This run uses the IHP SG13G2 PDK with a modified .lib file. The gates' delay, capacitance and power values were changed, so the results differ from those of the original IHP SG13G2. The other PDK files (.lef, .gds, wire RC) are unchanged.

$ cat src/rtl/posit_special_pkg.sv
// Shared definitions for the posit special-value classifier: the 2-bit
// special-value code, the default statistics counter width and the
// classification function used by the decoder front end.
package posit_special_pkg;

   // Special-value code; 2'b11 is never produced by the classifier.
   typedef enum logic [1:0] {
      SPC_NORMAL = 2'b00,
      SPC_ZERO   = 2'b01,
      SPC_INF    = 2'b10
   } special_t;

   // Default width of each statistics counter (legal range 1..32).
   localparam int CNT_W_DEFAULT = 16;

   // A posit whose bits below the sign are all zero is either zero
   // (sign clear) or NaR (sign set); anything else is an ordinary value.
   function automatic special_t classify(input logic sign, input logic all_zero);
      logic [1:0] code;
      code[1] = sign & all_zero;
      code[0] = ~sign & all_zero;
      return special_t'(code);
   endfunction

endpackage

$ cat src/rtl/set_inf_zero_bits_sat_counter.sv
// Saturating up-counter with synchronous clear. Counts 'inc' pulses,
// sticks at all-ones instead of wrapping, and clear wins over increment.
module sat_counter #(
   parameter int W = 16
) (
   input  logic         clk,
   input  logic         rst,
   input  logic         inc,
   input  logic         clr,
   output logic [W-1:0] count
);

   logic at_max;

   // Flag the saturation point so an increment there is dropped.
   always_comb begin
      at_max = &count;
   end

   // Counter register: clear first, then increment unless saturated.
   always_ff @(posedge clk or posedge rst) begin
      if (rst) begin
         count <= '0;
      end else if (clr) begin
         count <= '0;
      end else if (inc && !at_max) begin
         count <= count + W'(1);
      end
   end

endmodule

$ cat src/rtl/set_inf_zero_bits.sv
// Posit special-value classifier for the decoder front end.
// Produces a combinational code from the sign bit and the all-zeros flag,
// a registered copy qualified by in_valid, and optional saturating
// zero/NaR statistics counters built only when SET_INF_ZERO_BITS_STATS_EN
// is defined. The port list is the same in both builds.
module set_inf_zero_bits
   import posit_special_pkg::*;
#(
   parameter int CNT_W = CNT_W_DEFAULT
) (
   input  logic             clk,
   input  logic             rst,
   input  logic             in_valid,
   input  logic             signbit,
   input  logic             allzeros,
   input  logic             stats_clr,
   output logic [1:0]       result,
   output logic [1:0]       result_q,
   output logic             out_valid,
   output logic [CNT_W-1:0] zero_count,
   output logic [CNT_W-1:0] inf_count
);

   special_t code;
   special_t code_q;

   // Classify the current word; independent of valid, clock and reset.
   always_comb begin
      code   = classify(signbit, allzeros);
      result = code;
   end

   // Registered code: captured only on valid cycles, held otherwise.
   always_ff @(posedge clk or posedge rst) begin
      if (rst) begin
         code_q <= SPC_NORMAL;
      end else if (in_valid) begin
         code_q <= code;
      end
   end

   // Valid flag follows in_valid with one cycle of delay.
   always_ff @(posedge clk or posedge rst) begin
      if (rst) begin
         out_valid <= 1'b0;
      end else begin
         out_valid <= in_valid;
      end
   end

   assign result_q = code_q;

`ifdef SET_INF_ZERO_BITS_STATS_EN

   logic zero_inc;
   logic inf_inc;

   // Only accepted words contribute to the statistics.
   always_comb begin
      zero_inc = in_valid && (code == SPC_ZERO);
      inf_inc  = in_valid && (code == SPC_INF);
   end

   sat_counter #(
      .W(CNT_W)
   ) u_zero_cnt (
      .clk   (clk),
      .rst   (rst),
      .inc   (zero_inc),
      .clr   (stats_clr),
      .count (zero_count)
   );

   sat_counter #(
      .W(CNT_W)
   ) u_inf_cnt (
      .clk   (clk),
      .rst   (rst),
      .inc   (inf_inc),
      .clr   (stats_clr),
      .count (inf_count)
   );

`else

   // Statistics disabled: counts read as zero and the clear is a no-op.
   logic unused_stats_clr;

   assign zero_count       = '0;
   assign inf_count        = '0;
   assign unused_stats_clr = stats_clr;

`endif

endmodule

$ cat config.mk
export PLATFORM = ihp-sg13g2
export DESIGN_NAME = set_inf_zero_bits
export DESIGN_NICKNAME = d
export VERILOG_FILES = /design/src/rtl/posit_special_pkg.sv /design/src/rtl/set_inf_zero_bits_sat_counter.sv /design/src/rtl/set_inf_zero_bits.sv
export SDC_FILE = /design/constraint.sdc
export NUM_CORES = 1
export LEC_CHECK = 0
export BUFFER_PORTS_ARGS = -buffer_cell sg13g2_buf_4
export CAP_MARGIN = 0
export CORE_AREA = 35 35 98 101
export DETAILED_ROUTE_END_ITERATION = 8
export DIE_AREA = 0 0 133 136
export GPL_TIMING_DRIVEN = 1
export HOLD_SLACK_MARGIN = 0.05
export LIB_FILES = /design/modified/sg13g2_stdcell_typ_1p20V_25C.lib
export SKIP_LAST_GASP = 1
export SLEW_MARGIN = 20
export SYNTH_ARGS = -nofsm -noshare
export SYNTH_HDL_FRONTEND = slang
export SYNTH_SLANG_ARGS = --single-unit
$ cat constraint.sdc
create_clock -name clk -period 0.8 [get_ports clk]
set_clock_uncertainty 0.15 [all_clocks]
set_input_delay 0.08 -clock clk [delete_from_list [all_inputs] [get_ports clk]]
set_output_delay 0.08 -clock clk [all_outputs]
set_load 0.1 [all_outputs]
$ cat ihp-sg13g2_excerpts/config.mk
# Excerpt of ihp-sg13g2/config.mk
# A value set with ?= is a default, which the design's own settings replace.
export DONT_USE_CELLS += \
sg13g2_lgcp_1 \
sg13g2_sighold \
sg13g2_slgcp_1 \
sg13g2_dfrbp_2
export IO_PLACER_V ?= Metal2
export IO_PLACER_H ?= Metal3
export MIN_ROUTING_LAYER    ?= Metal2
export MAX_ROUTING_LAYER    ?= Metal5
$ cat ihp-sg13g2_excerpts/tech.lef
# Excerpt of ihp-sg13g2/lef/sg13g2_tech.lef
LAYER Metal2
  TYPE ROUTING ;
  DIRECTION VERTICAL ;
  PITCH 0.48 ;
  WIDTH 0.20 ;
END Metal2
LAYER Metal3
  TYPE ROUTING ;
  DIRECTION HORIZONTAL ;
  PITCH 0.42 ;
  WIDTH 0.20 ;
END Metal3
LAYER Metal4
  TYPE ROUTING ;
  DIRECTION VERTICAL ;
  PITCH 0.48 ;
  WIDTH 0.20 ;
END Metal4
LAYER Metal5
  TYPE ROUTING ;
  DIRECTION HORIZONTAL ;
  PITCH 0.42 ;
  WIDTH 0.20 ;
END Metal5
# Excerpt of ihp-sg13g2/lef/sg13g2_stdcell.lef
SITE CoreSite
  CLASS CORE ;
  SIZE 0.48 BY 3.78 ;
END CoreSite
$ cat ihp-sg13g2_excerpts/setRC.tcl
# Excerpt of ihp-sg13g2/setRC.tcl
# Resistance in kohm and capacitance in pF, per um of wire. Final timing uses extracted values instead.
set_layer_rc -layer Metal2 -resistance 2.53519E-03 -capacitance 1.69121E-04
set_layer_rc -layer Metal3 -resistance 1.54329E-03 -capacitance 1.82832E-04
set_layer_rc -layer Metal4 -resistance 6.31424E-04 -capacitance 1.66454E-04
set_layer_rc -layer Metal5 -resistance 6.84051E-04 -capacitance 8.57431E-05
set_wire_rc -signal -resistance 2.07259E-03 -capacitance 1.73072E-04
set_wire_rc -clock -resistance 2.48603E-03 -capacitance 1.44812E-04
$ cat ihp-sg13g2_excerpts/modified/cells.lib
/* modified .lib: these are not the original PDK's values */
/* Excerpt of the modified library that the flow read. Cells: for some kinds of gate, the type with
   the most total area after synthesis of run 1. It also covers part of the worst setup path after
   layout of run 1. Delay tables are given for some arcs of that path, cut to the rows and columns
   near its slews and loads. Further tables are examples, with their first few index points only.
   Everything else is left out. */
/* /design/modified/sg13g2_stdcell_typ_1p20V_25C.lib (modified) */
library (sg13g2_stdcell_typ_1p20V_25C) {
  delay_model : table_lookup;
  capacitive_load_unit (1,pf);
  leakage_power_unit : "1pW";
  time_unit : "1ns";
  voltage_unit : "1V";
  nom_voltage : 1.2;
  power_lut_template (POWER_7x7ds1) {
    variable_1 : input_transition_time;
    variable_2 : total_output_net_capacitance;
  }
  lu_table_template (TIMING_DELAY_7x7ds1) {
    variable_1 : input_net_transition;
    variable_2 : total_output_net_capacitance;
  }
  power_lut_template (passive_POWER_7x1ds1) {
    variable_1 : input_transition_time;
  }
  cell (sg13g2_and2_1) {
    area : 9.072;
    cell_leakage_power : 184.397;
    pin (X) {
      direction : "output";
      function : "(A*B)";
      max_capacitance : 0.3;
      timing () {
        related_pin : "A";
        timing_sense : positive_unate;
        timing_type : combinational;
        cell_rise (TIMING_DELAY_7x7ds1) {
          index_1 ("0.0186, 0.0966");
          index_2 ("0.001, 0.0234, 0.039");
          values ( \
            "0.0450823, 0.0918558, 0.121574", \
            "0.0669713, 0.114407, 0.144073" \
          );
        }
      }
    }
    pin (A) {
      direction : "input";
      capacitance : 0.00277139;
    }
    pin (B) {
      direction : "input";
      capacitance : 0.00276437;
    }
  }
  cell (sg13g2_buf_1) {
    area : 7.2576;
    cell_leakage_power : 162.166;
    pin (X) {
      direction : "output";
      function : "A";
      max_capacitance : 0.3;
      internal_power () {
        related_pin : "A";
        rise_power (POWER_7x7ds1) {
          index_1 ("0.0186, 0.0966, 0.174");
          index_2 ("0.001, 0.0234");
          values ( \
            "0.00680016, 0.00728806", \
            "0.00647723, 0.00687714", \
            "0.00652244, 0.00681581" \
          );
        }
      }
    }
    pin (A) {
      direction : "input";
      capacitance : 0.00219549;
    }
  }
  cell (sg13g2_buf_4) {
    area : 14.5152;
    pin (X) {
      direction : "output";
      function : "A";
      max_capacitance : 1.2;
      timing () {
        related_pin : "A";
        timing_sense : positive_unate;
        timing_type : combinational;
        cell_rise (TIMING_DELAY_7x7ds1) {
          index_1 ("0.0186, 0.0966");
          index_2 ("0.001, 0.0936");
          values ( \
            "0.0503125, 0.103995", \
            "0.079919, 0.134441" \
          );
        }
      }
    }
    pin (A) {
      direction : "input";
      capacitance : 0.00359109;
    }
  }
  cell (sg13g2_dfrbpq_1) {
    area : 48.9888;
    cell_leakage_power : 913.824;
    pin (Q) {
      direction : "output";
      function : "IQ";
      max_capacitance : 0.3;
      timing () {
        related_pin : "CLK";
        timing_sense : non_unate;
        timing_type : rising_edge;
        cell_rise (TIMING_DELAY_7x7ds1) {
          index_1 ("0.0186, 0.0966");
          index_2 ("0.001, 0.0234");
          values ( \
            "0.140681, 0.1994", \
            "0.174495, 0.233732" \
          );
        }
      }
    }
    pin (CLK) {
      direction : "input";
      capacitance : 0.00387755;
      internal_power () {
        rise_power (passive_POWER_7x1ds1) {
          index_1 ("0.0186, 0.0966");
          values ( \
            "0.0113782, 0.0109803" \
          );
        }
      }
    }
    pin (D) {
      direction : "input";
      capacitance : 0.00198747;
    }
    pin (RESET_B) {
      direction : "input";
      capacitance : 0.00712132;
    }
    ff (IQ,IQN) {
      clear : "RESET_B'";
      clocked_on : "CLK";
      next_state : "D";
    }
  }
  cell (sg13g2_dlygate4sd3_1) {
    area : 16.3296;
    pin (X) {
      direction : "output";
      function : "A";
      max_capacitance : 0.3;
      timing () {
        related_pin : "A";
        timing_sense : positive_unate;
        timing_type : combinational;
        cell_rise (TIMING_DELAY_7x7ds1) {
          index_1 ("0.0186, 0.0966, 0.174");
          index_2 ("0.001, 0.0234");
          values ( \
            "0.244986, 0.300298", \
            "0.273825, 0.329164", \
            "0.295129, 0.350408" \
          );
        }
      }
    }
    pin (A) {
      direction : "input";
      capacitance : 0.0014567;
    }
  }
  cell (sg13g2_inv_1) {
    area : 5.4432;
    cell_leakage_power : 108.366;
    pin (Y) {
      direction : "output";
      function : "!(A)";
      max_capacitance : 0.3;
      timing () {
        related_pin : "A";
        timing_sense : negative_unate;
        timing_type : combinational;
        cell_rise (TIMING_DELAY_7x7ds1) {
          index_1 ("0.0186, 0.0966");
          index_2 ("0.001, 0.0234");
          values ( \
            "0.0232381, 0.0959335", \
            "0.0450117, 0.143938" \
          );
        }
      }
    }
    pin (A) {
      direction : "input";
      capacitance : 0.00395708;
    }
  }
  cell (sg13g2_mux2_1) {
    area : 18.144;
    cell_leakage_power : 278.363;
    pin (X) {
      direction : "output";
      function : "(!S*A0)+(S*A1)";
      max_capacitance : 0.3;
      timing () {
        related_pin : "A1";
        timing_sense : positive_unate;
        timing_type : combinational;
        cell_rise (TIMING_DELAY_7x7ds1) {
          index_1 ("0.0186, 0.0966");
          index_2 ("0.001, 0.0234");
          values ( \
            "0.0532636, 0.105971", \
            "0.0769536, 0.130839" \
          );
        }
      }
      internal_power () {
        related_pin : "S";
        rise_power (POWER_7x7ds1) {
          index_1 ("0.0186, 0.0966, 0.174");
          index_2 ("0.001, 0.0234");
          values ( \
            "0.008986, 0.0093628", \
            "0.00889558, 0.00925326", \
            "0.00886469, 0.00915228" \
          );
        }
      }
    }
    pin (A0) {
      direction : "input";
      capacitance : 0.00297519;
    }
    pin (A1) {
      direction : "input";
      capacitance : 0.00308653;
    }
    pin (S) {
      direction : "input";
      capacitance : 0.00540383;
    }
  }
  cell (sg13g2_nor2b_2) {
    area : 12.7008;
    cell_leakage_power : 352.64;
    pin (Y) {
      direction : "output";
      function : "!(A+!B_N)";
      max_capacitance : 0.6;
      timing () {
        related_pin : "B_N";
        timing_sense : positive_unate;
        timing_type : combinational;
        cell_rise (TIMING_DELAY_7x7ds1) {
          index_1 ("0.0186, 0.0966");
          index_2 ("0.001, 0.0468");
          values ( \
            "0.0966255, 0.263198", \
            "0.143398, 0.310116" \
          );
        }
      }
    }
    pin (A) {
      direction : "input";
      capacitance : 0.00572837;
    }
    pin (B_N) {
      direction : "input";
      capacitance : 0.00270727;
    }
  }
  cell (sg13g2_tielo) {
    area : 7.2576;
    cell_leakage_power : 107.019;
    pin (L_LO) {
      direction : "output";
      function : "0";
    }
  }
}
Results with the modified .lib:
Word-level counts from Yosys, hierarchy flattened
Index checks and enable logic that the tools add are counted.
- bitwise logic cells: 3
- operators by type and width (cell ; count):
    1-bit AND ; 2
    1-bit inverter ; 1
- bits in registers: 3
- output and inout bits: 37
- word-level logic and storage cells: 5

Logic depth before layout (Yosys ltp)
Gate-level depths: netlist of run 1.
- word-level depth: 2
- depth in mapped cells: 2
- gate-level depth less buffers: 2

Worst setup path before layout of run 1
No wires, ideal clock.
- kind: in2reg
- start point: in allzeros
- end point: reg code_q[0] (netlist: result_q[0])
- library setup time: 0.109 ns
- arrival time: 0.670 ns
- required time: 0.541 ns
- path slack: -0.129 ns
- cell stages on the path: 2
- cells stage by stage: nor2b_2 > mux2_1
- longest elaborated chain between the ends: 1
- ends and longest elaborated chain (element ; RTL line ; text):
    start, declared ; set_inf_zero_bits.sv:15 ; input logic allzeros,
    1-bit AND ; posit_special_pkg.sv:21 ; code[0] = ~sign & all_zero;
    end signal, assigned ; set_inf_zero_bits.sv:38 ; code_q <= code;
    end, declared ; set_inf_zero_bits.sv:25 ; special_t code_q;
No other way between the ends.
A chain may end at the register's enable or synchronous reset.

Worst setup path after layout of run 1
Ends and elaborated chain as after synthesis.

Cells and area after synthesis of run 1, for the excerpt's cell types
- instances and area (cell type ; count ; area of all instances (um2)):
    buf_1 ; 32 ; 232.2
    dfrbpq_1 ; 3 ; 147.0
    mux2_1 ; 2 ; 36.3
    nor2b_2 ; 1 ; 12.7
    and2_1 ; 1 ; 9.1
    tielo ; 1 ; 7.3
    inv_1 ; 1 ; 5.4
    all cells ; 41 ; 450.0

Slew, load and delay along the final worst setup path of run 1
With extracted wires. A load is pins plus wire; the timer also models wire resistance, so a delay can differ from the table's value at that load.
- kind: in2reg
- input arrival: 0.0800 ns
- arcs (cell type ; arc ; edges ; input wire delay (ns) ; input transition (ns) ; output load (pF) ; arc delay (ns)):
    buf_4 ; A -> X ; rise -> rise ; 0.0001 ; 0.0002 ; 0.0077 ; 0.0472
    nor2b_2 ; B_N -> Y ; rise -> rise ; 0.0001 ; 0.0174 ; 0.0075 ; 0.1197
    dlygate4sd3_1 ; A -> X ; rise -> rise ; 0.0000 ; 0.0594 ; 0.0049 ; 0.2697
    mux2_1 ; A1 -> X ; rise -> rise ; 0.0000 ; 0.0292 ; 0.0031 ; 0.0614
- arrival time: 0.5782 ns
- required time: 0.6437 ns
- path slack: 0.0655 ns

Results with the modified .lib:
==> run metrics, run 1 <==
CTS buffer count=3; Via Count=155; post-synthesis sequential area ratio=32.7%; CP endpoint kind=flop; Worst slew margin=95.4%; Remaining DRCs=0; Vias/cell=2.77; Initial Utilization=11.8%; Synth Warn #=1; r2r worst-path depth=1; Std-Cell Rows=16; CP max FO=2; routed wire length=2030 um; pins over their fanout limit=0; RSZ-0062 raised after global routing=no; Die Span X=133 um; I/O pin cnt=43; Critical R2R Launch=result_q[0]$_DFFE_PP0P_; Die Span Y=136 um; diodes inserted=0; H-tree depth=1; Tightest Pin Transition=116 ps; DR WL/cell=36.2 um; total gr overflow=0; syn avg cell area=11.0 sq um; share of layout cells above drive strength 1=23.2%; run status=finished clean; critical path depth in cells=4; initial antenna violation count=0; antenna viol nets, final=0; Worst-Skew Late Latency=100 ps; Sink Count=3; gpl congestion=0.562; vias in the first global route=204; TritonRoute pass-1 iters=2; core area=0.00380 sq mm; fmax=1360 MHz; CP max stage delay=270 ps; number of setup buffers added after CTS=0; Critical Path RT=640 ps; Arrival @ worst endpoint=580 ps; min cycle time layout=734 ps; Synth Cell Area=450 sq um; pwr dens=1210 mW/mm^2; clock root buffer=buf_2; Fin Hold WS=85.6 ps; Well-Tap Cells=0; final setup vio count=0; Final Max Slew Viols=0; Min-Delay Path Class=input port to asynchronous set/reset pin; CTS max path bufs=2; area added between synthesis and finish=45.6%; R2R Setup Slk=310 ps; Total Power=0.000792 W; IO Port Bufs=9; CTS tree=done; synthesized flop and latch total=3; wire length on Metal4=0 um; Leak=362 nW; NumNets Final=63; Gate Count Post-Synth=41; Final period util=91.8%; reg-to-reg endpoint=result_q[0]$_DFFE_PP0P_; Iter 0 DRT Violations=1; Startpoint Class=input port; Buf/Inv on CP=2; setup TNS=0 ps; maximum number of pins on one net before global-route repair=4; first-pass GRT wire length=2450 um; Highest Signal Layer=Metal3; Final Hold Viols=0; family with the most delay on the worst path=buffers and inverters; WL Metal2=974 um; Setup crit start=allzeros; die footprint=0.0181 sq mm; Setup crit end=result_q[0]$_DFFE_PP0P_; post-synth cell types=7; Clk pin slew, worst setup/hold paths=20 ps; Total GRT Usage=1.50%; Max-Cap Viols=0; Slowest-stage cell, CP=dlygate4sd3_1; Metal3 wire len=1050 um; Crit Path Class=input port to flop; worst vdd ir=0.00208 V; critical path, cell by cell=buf_4 -> nor2b_2 -> dlygate4sd3_1 -> mux2_1
==> sequential cells by signal (all words and copies together), names as in the netlist <==
name / flops
out_valid: 1
result_q: 2
==> area by class of cell <==
class | count | area, sq um
clock inverter | 1 | 5.44
multi-input combinational | 4 | 58.1
timing repair buffer | 12 | 180
clock buffer | 3 | 27.2
tie | 32 | 232
sequential | 3 | 147
inverter | 1 | 5.44
fill | 288 | 3150
==> through the flow <==
stage	util [%]	area [sq um]	setup WS, ps	instances
after floorplan	-	675	-129	72
after global placement	15.1	573	183	49
after detailed placement	15.1	573	178	49
after CTS	17.2	655	63.2	56
after global routing	17.2	655	39.6	56
final	17.2	655	65.5	56
==> logic make-up (layout without fill, tap and decap cells) <==
kind of cell | after synthesis | in the layout | synth area share [%]
buffers and inverters | 33 | 17 | 52.8
flip-flops | 3 | 3 | 32.7
multiplexers | 2 | 2 | 8.06
other | 1 | 32 | 1.61
AND/OR/NAND/NOR | 2 | 2 | 4.84
==> metal layers <==
layer	up-vias	track usage, %
Metal2	64	3.14
Metal5	-	0
Metal1	91	-
Metal4	0	0
Metal3	0	2.87
==> repair_timing <==
item	CTS	global route
endpoints found under the hold margin	3	0
hold buffers	3	0
gates resized for setup	0	0
==> report_power, final <==
group / switching [W] / internal, W / total [W]
Clock: 0.0000570 / 0.0000914 / 0.000149
Sequential: 0.00000347 / 0.000221 / 0.000224
Combinational: 0.000372 / 0.0000473 / 0.000419
Total: 0.000432 / 0.000359 / 0.000792
==> placed cells by master (no fill, tap or decap), drive strengths merged <==
| cell | Yosys | routed |
|---|---|---|
| mux2 | 2 | 2 |
| inv | 1 | 2 |
| tielo | 1 | 32 |
| nor2b | 1 | 1 |
| dlygate4sd3 | 0 | 3 |
| and2 | 1 | 1 |
| buf | 32 | 12 |
| dfrbpq | 3 | 3 |
==> worst min-delay path by stage <==
stage                                    to  cells after the start
finish              result_q[0]$_DFFE_PP0P_                      2
global route            out_valid$_DFF_PP0_                      2
CTS                 result_q[0]$_DFFE_PP0P_                      2
detailed placement      out_valid$_DFF_PP0_                      1
global placement        out_valid$_DFF_PP0_                      1
floorplan               out_valid$_DFF_PP0_                      0
==> synthesized netlist by cell type <==
library cell	n	area, sq um
mux2_1	2	36.3
nor2b_2	1	12.7
buf_1	32	232
inv_1	1	5.44
tielo	1	7.26
and2_1	1	9.07
dfrbpq_1	3	147
Note: power is estimated with default switching activity, not from simulation.
==> run 2, diff against run 1 <==
- ABC_AREA: unset -> 1
Results with the modified .lib:
==> run 2 against run 1 <==
Sequential cell count stayed put. Synthesized cell count up 12%. Non-clock buffer count unchanged. Global-route usage about the same. Area after synthesis is 6.0% higher. Sequential power about the same. Die area stayed put. Clock power about the same.
==> run metrics, run 2 <==
Worst slew margin=95.3% (was 95.4%); number of flip-flops in the largest register=2 (unchanged); busiest grt layer=Metal2 (unchanged); Final Hold Viols=0 (unchanged); commonest non-fill, non-tap cell in the layout=tielo (unchanged); largest area contributor in the netlist=buf_1 (unchanged); Initial Utilization=12.5% (was 11.8%); area fraction in compound gates after synthesis=4.94% (was 0%); Metal3 Use GR=2.35% (was 2.87%); Clk pin slew, worst setup/hold paths=20 ps (about the same); Setup crit end=result_q[1]$_DFFE_PP0P_ (was result_q[0]$_DFFE_PP0P_); Final Max Slew Viols=0 (unchanged); antenna viol nets, final=0 (unchanged); Std-Cell Rows=16 (unchanged); Via Count=175 (was 155); Gate Count Post-Synth=46 (was 41); R2R Setup Slk=260 ps (was 310 ps); final setup vio count=0 (unchanged); Sink Count=3 (unchanged); die footprint=0.0181 sq mm (unchanged); TritonRoute pass-1 iters=2 (unchanged); Leak=359 nW (was 362 nW); Setup crit start=in_valid (was allzeros); first-pass GRT wire length=2430 um (was 2450 um); post-synthesis sequential area ratio=30.8% (was 32.7%); Synth Warn #=1 (unchanged); Slowest-stage cell, CP=dlygate4sd3_1 (unchanged); I/O pin cnt=43 (unchanged); IO Port Bufs=9 (unchanged); worst vdd ir=0.00337 V (was 0.00208 V); Startpoint Class=input port (unchanged); commonest non-fill, non-tap cells in the layout=tielo (32), buf_4 (9), inv_1 (4) (was tielo (32), buf_4 (9), buf_2 (3), dlygate4sd3_1 (3), dfrbpq_1 (3)); Fin Hold WS=86.7 ps (was 85.6 ps); Yosys top cell area share=48.7% (was 51.6%); CP endpoint kind=flop (unchanged); Final Instance Area=686 sq um (was 655 sq um); dpl cell area=604 sq um (was 573 sq um); switching fraction of total power=55.0% (was 54.6%); total gr overflow=0 (unchanged); post-synthesis simple-gate area fraction=8.37% (was 4.84%); Tightest Pin Transition=117 ps (was 116 ps); Critical R2R Launch=result_q[1]$_DFFE_PP0P_ (was result_q[0]$_DFFE_PP0P_); post-CTS sizing=0 (unchanged); fmax=1470 MHz (was 1360 MHz); filler instances=291 (was 288); Metal4 Use GR=0% (unchanged); Sw Pwr=0.000438 W (was 0.000432 W); run status=finished clean (unchanged); Critical Path RT=640 ps (about the same); pwr dens=1160 mW/mm^2 (was 1210 mW/mm^2); initial antenna violation count=0 (unchanged); Comb power frac=53.2% (was 52.9%); CP max FO=5 (was 2); register area=151 sq um (was 147 sq um); reg-to-reg endpoint=result_q[1]$_DFFE_PP0P_ (was result_q[0]$_DFFE_PP0P_); core area=0.00380 sq mm (unchanged); DR WL/cell=33.0 um (was 36.2 um); gpl congestion=0.527 (was 0.562); most common cell in the netlist=buf_1 (unchanged); ys flop type=dfrbpq_1 (unchanged); diodes inserted=0 (unchanged); number of setup buffers added after CTS=0 (unchanged); NumNets Final=68 (was 63); main combinational cell family by area after synthesis=buffers and inverters (unchanged); Worst-Skew Late Latency=90 ps (was 100 ps); CP max stage delay=260 ps (was 270 ps); min cycle time layout=681 ps (was 734 ps); sequential share of power=28.3% (about the same); Die Span X=133 um (unchanged); Final period util=85.1% (was 91.8%); Crit Path Class=input port to flop (unchanged); CTS tree=done (unchanged); multiplexer area fraction after synthesis=0% (was 8.06%); Max-Cap Viols=0 (unchanged); share of layout cells above drive strength 1=31.1% (was 23.2%); Remaining DRCs=0 (unchanged); vias in the first global route=200 (was 204); internal power=0.000358 W (was 0.000359 W); Arrival @ worst endpoint=520 ps (was 580 ps); hpwl dp=1900 um; top cells by area, synth=buf_1 (49%), dfrbpq_1 (31%), nand2_2 (4.6%), inv_1 (3.4%), a21oi_2 (3.0%) (was buf_1 (52%), dfrbpq_1 (33%), mux2_1 (8.1%), nor2b_2 (2.8%), and2_1 (2.0%)); Well-Tap Cells=0 (unchanged); Vias/cell=2.87 (was 2.77); area added between synthesis and finish=43.7% (was 45.6%); pins over their fanout limit=0 (unchanged); r2r worst-path depth=2 (was 1); post-synth cell types=10 (was 7); Die Span Y=136 um (unchanged); CTS buffer count=3 (unchanged); syn avg cell area=10.4 sq um (was 11.0 sq um); synthesized flop and latch total=3 (unchanged); Clk network pwr share=18.5% (was 18.8%); synth cell count leaders=buf_1 (32), dfrbpq_1 (3), inv_1 (3) (was buf_1 (32), dfrbpq_1 (3), mux2_1 (2)); multi-input logic area=63.5 sq um (was 58.1 sq um); routed wire length=2020 um (was 2030 um); Metal2 GRT Util=3.70% (was 3.14%); xor/xnor share of the synthesized area=0% (unchanged); Iter 0 DRT Violations=12 (was 1); Total GRT Usage=1.47% (was 1.50%); H-tree depth=1 (unchanged); clock root buffer=buf_2 (unchanged); CTS max path bufs=2 (unchanged); RSZ-0062 raised after global routing=no (unchanged); critical path, cell by cell=dlygate4sd3_1 -> buf_4 -> nor2_1 -> a21oi_1 (was buf_4 -> nor2b_2 -> dlygate4sd3_1 -> mux2_1); Synth Cell Area=477 sq um (was 450 sq um); Min-Delay Path Class=input port to asynchronous set/reset pin (unchanged); setup TNS=0 ps (unchanged); maximum number of pins on one net before global-route repair=6 (was 4)
run 2: cells by family (layout without fill, tap and decap cells):
| family | Yosys count | in the layout |
|---|---|---|
| other cells | 1 | 32 |
| compound gates | 2 | 2 |
| flops | 3 | 3 |
| buf+inv | 36 | 20 |
| simple gates | 4 | 4 |
run 2: worst min path at each step:
| stage | start | to | slack (ps) |
|---|---|---|---|
| after floorplan | in_valid | out_valid$_DFF_PP0_ | -40 |
| after global placement | in_valid | out_valid$_DFF_PP0_ | 20 |
| after detailed placement | in_valid | out_valid$_DFF_PP0_ | 20 |
| after CTS | rst | result_q[0]$_DFFE_PP0P_ | 90 |
| after global routing | rst | result_q[0]$_DFFE_PP0P_ | 100 |
| final | rst | result_q[0]$_DFFE_PP0P_ | 90 |
run 2: area by class of cell:
cell class	instances	area share, %
clock buffers	3	3.97
flip-flops and latches	3	22.0
tie cells	32	33.9
repair buffers	12	26.2
clock inverters	1	0.794
multi-input cells	6	9.26
inverters	4	3.97
run 2: power by group through the flow:
stage,Combinational (W),Clock [W],Sequential (W)
2_1_floorplan,0.000353,0,0.000266
3_3_place_gp,0.000402,0,0.000227
3_5_place_dp,0.000403,0,0.000226
4_1_cts,0.000414,0.000151,0.000225
5_1_grt,0.000440,0.000160,0.000226
6_report,0.000424,0.000148,0.000225
run 2: metrics by stage:
step	worst slack [ps]	std cells	util, %	total power (W)
after floorplan	64.0	77	-	0.000619
after global placement	192	54	15.9	0.000629
after detailed placement	187	54	15.9	0.000630
after CTS	112	61	18.0	0.000790
after global routing	86.0	61	18.0	0.000826
final	119	61	18.0	0.000797
run 2: worst max-delay path: cells and delay by family:
| family | cells | cell delay (ps) |
|---|---|---|
| AO/OA/AOI/OAI | 1 | 40 |
| buffers and inverters | 2 | 320 |
| AND/OR/NAND/NOR | 1 | 90 |
run 2: per-layer routing:
layer	vias to the layer above	wire length [um]
Metal5	-	0
Metal4	0	0
Metal3	0	845
Metal2	71	1170
Metal1	104	-
run 2: what timing repair did:
item / CTS / global route
hold endpoints to repair: 3 / 0
setup endpoints to repair: 0 / 0
hold buffers: 3 / 0
==> run 3, diff against run 2 <==
- RECOVER_POWER: unset -> 100
Results with the modified .lib:
==> run 3 against run 2 <==
Fmax is 6.2% lower. Cell area is 5.0% lower. Wire length is 0.35% higher. First-iteration DRC count is 17% lower. Sequential cell count stayed put. Utilization is 0.91 points lower. Global-route usage stayed put. Register-to-register slack hardly changed. Die area stayed put. Critical path depth is 1 higher. Power is 1.5% lower. Worst hold slack better by 47 ps.
==> run metrics, run 3 (synthesized netlist as in run 2, its figures left out) <==
share of layout cells above drive strength 1=24.6% (was 31.1%); die footprint=0.0181 sq mm (unchanged); Placed Instances=54 (unchanged); Final period util=90.8% (was 85.1%); fmax=1380 MHz (was 1470 MHz); TritonRoute pass-1 iters=2 (unchanged); Critical Path RT=570 ps (was 640 ps); Worst-Skew Late Latency=100 ps (was 90 ps); CP endpoint kind=primary output (was flop); antenna viol nets, final=0 (unchanged); pwr dens=1200 mW/mm^2 (was 1160 mW/mm^2); worst setup margin=73.6 ps (was 119 ps); Well-Tap Cells=0 (unchanged); number of setup buffers added after CTS=0 (unchanged); r2r worst-path depth=2 (unchanged); CTS buffer count=3 (unchanged); Sink Count=3 (unchanged); total gr overflow=0 (unchanged); Leak=360 nW (was 359 nW); run status=finished clean (unchanged); Clk pin slew, worst setup/hold paths=20 ps (about the same); Critical R2R Launch=result_q[1]$_DFFE_PP0P_ (unchanged); Via Count=174 (was 175); worst vdd ir=0.00125 V (was 0.00337 V); vias in the first global route=200 (unchanged); hpwl dp=1900 um (unchanged); Fin Hold WS=133 ps (was 86.7 ps); Total GRT Usage=1.47% (unchanged); WHS Path Cells=2; maximum number of pins on one net before global-route repair=6 (unchanged); Arrival @ worst endpoint=500 ps (was 520 ps); pins over their fanout limit=0 (unchanged); CTS max path bufs=2 (unchanged); R2R Setup Slk=260 ps (about the same); Max-Cap Viols=0 (unchanged); min cycle time layout=726 ps (was 681 ps); Die Span Y=136 um (unchanged); first-pass GRT wire length=2430 um (unchanged); Remaining DRCs=0 (unchanged); Startpoint Class=input port (unchanged); DR WL/cell=33.2 um (was 33.0 um); Initial Utilization=12.5% (unchanged); Setup crit end=result[0] (was result_q[1]$_DFFE_PP0P_); commonest non-fill, non-tap cell in the layout=tielo (unchanged); IO Port Bufs=9 (unchanged); number of flip-flops in the largest register=2 (unchanged); Setup crit start=signbit (was in_valid); gpl congestion=0.527 (unchanged); Tightest Pin Transition=305 ps (was 117 ps); Total Power=0.000785 W (was 0.000797 W); setup TNS=0 ps (unchanged); NumNets Final=68 (unchanged); routed wire length=2020 um (about the same); Final Hold Viols=0 (unchanged); Worst slew margin=87.8% (was 95.3%); Min-Delay Path Class=flop to flop (was input port to asynchronous set/reset pin); Setup WS pre-CTS=187 ps (unchanged); commonest non-fill, non-tap cells in the layout=tielo (32), buf_2 (6), inv_1 (4) (was tielo (32), buf_4 (9), inv_1 (4)); H-tree depth=1 (unchanged); CP max FO=2 (was 5); Iter 0 DRT Violations=10 (was 12); Die Span X=133 um (unchanged); RSZ-0062 raised after global routing=no (unchanged); Vias/cell=2.85 (was 2.87); I/O pin cnt=43 (unchanged); Std-Cell Rows=16 (unchanged); Crit Path Class=input port to primary output (was input port to flop); diodes inserted=0 (unchanged); area added between synthesis and finish=36.5% (was 43.7%); reg-to-reg endpoint=result_q[1]$_DFFE_PP0P_ (unchanged); Final Max Slew Viols=0 (unchanged); CTS tree=done (unchanged); Finished Layout Cells=61 (unchanged); core area=0.00380 sq mm (unchanged); final setup vio count=0 (unchanged); clock root buffer=buf_2 (unchanged); initial antenna violation count=0 (unchanged)
## run 3: cell types whose count changed in the layout (fill, tap and decap cells not counted)
| cell | before | now |
|---|---|---|
| buf_2 | 3 | 6 |
| dlygate4sd2_1 | 0 | 1 |
| buf_4 | 9 | 3 |
| buf_1 | 0 | 2 |
| nand2_1 | 0 | 1 |
| nand2_2 | 2 | 1 |
## run 3: worst min-delay path by stage
stage / slack [ps] / from / endpoint
6_report: 130 / result_q[0]$_DFFE_PP0P_ / result_q[0]$_DFFE_PP0P_
4_1_cts: 90 / rst / result_q[0]$_DFFE_PP0P_
2_1_floorplan: -40 / in_valid / out_valid$_DFF_PP0_
5_1_grt: 150 / result_q[0]$_DFFE_PP0P_ / result_q[0]$_DFFE_PP0P_
3_5_place_dp: 20 / in_valid / out_valid$_DFF_PP0_
3_3_place_gp: 20 / in_valid / out_valid$_DFF_PP0_
## run 3: layout make-up
class | instances | area (sq um)
clock inverters | 1 | 5.44
flip-flops and latches | 3 | 151
inverters | 4 | 27.2
repair buffers | 12 | 149
fillers | 298 | 3150
tie cells | 32 | 232
multi-input cells | 6 | 59.9
clock buffers | 3 | 27.2
## run 3: metrics by stage
stage | cell area (sq um) | utilization, %
floorplan | 706 | -
global placement | 604 | 15.9
detailed placement | 604 | 15.9
CTS | 686 | 18.0
global route | 651 | 17.1
finish | 651 | 17.1
## run 3: what timing repair did
item                                   in CTS  in global routing
endpoints found under the hold margin       3                  0
gates resized for setup                     0                  0
hold buffers                                3                  0
## run 3: critical path, cell delays in order
cell	delay, ps
buf_4	50
inv_4	20
nand2_1	60
inv_1	40
buf_1	250
## run 3: power breakdown
group,switching [W],total [W],internal [W]
sequential,0.00000310,0.000225,0.000222
clock,0.0000563,0.000148,0.0000914
combinational,0.000378,0.000412,0.0000338
## run 3: layer usage
metal   vias to the layer above  GRT usage [%]  routed length (um)
Metal2                       70           3.70                1180
Metal1                      104              -                   -
Metal3                        0           2.35                 845
Metal4                        0              0                   0
Metal5                        -              0                   0
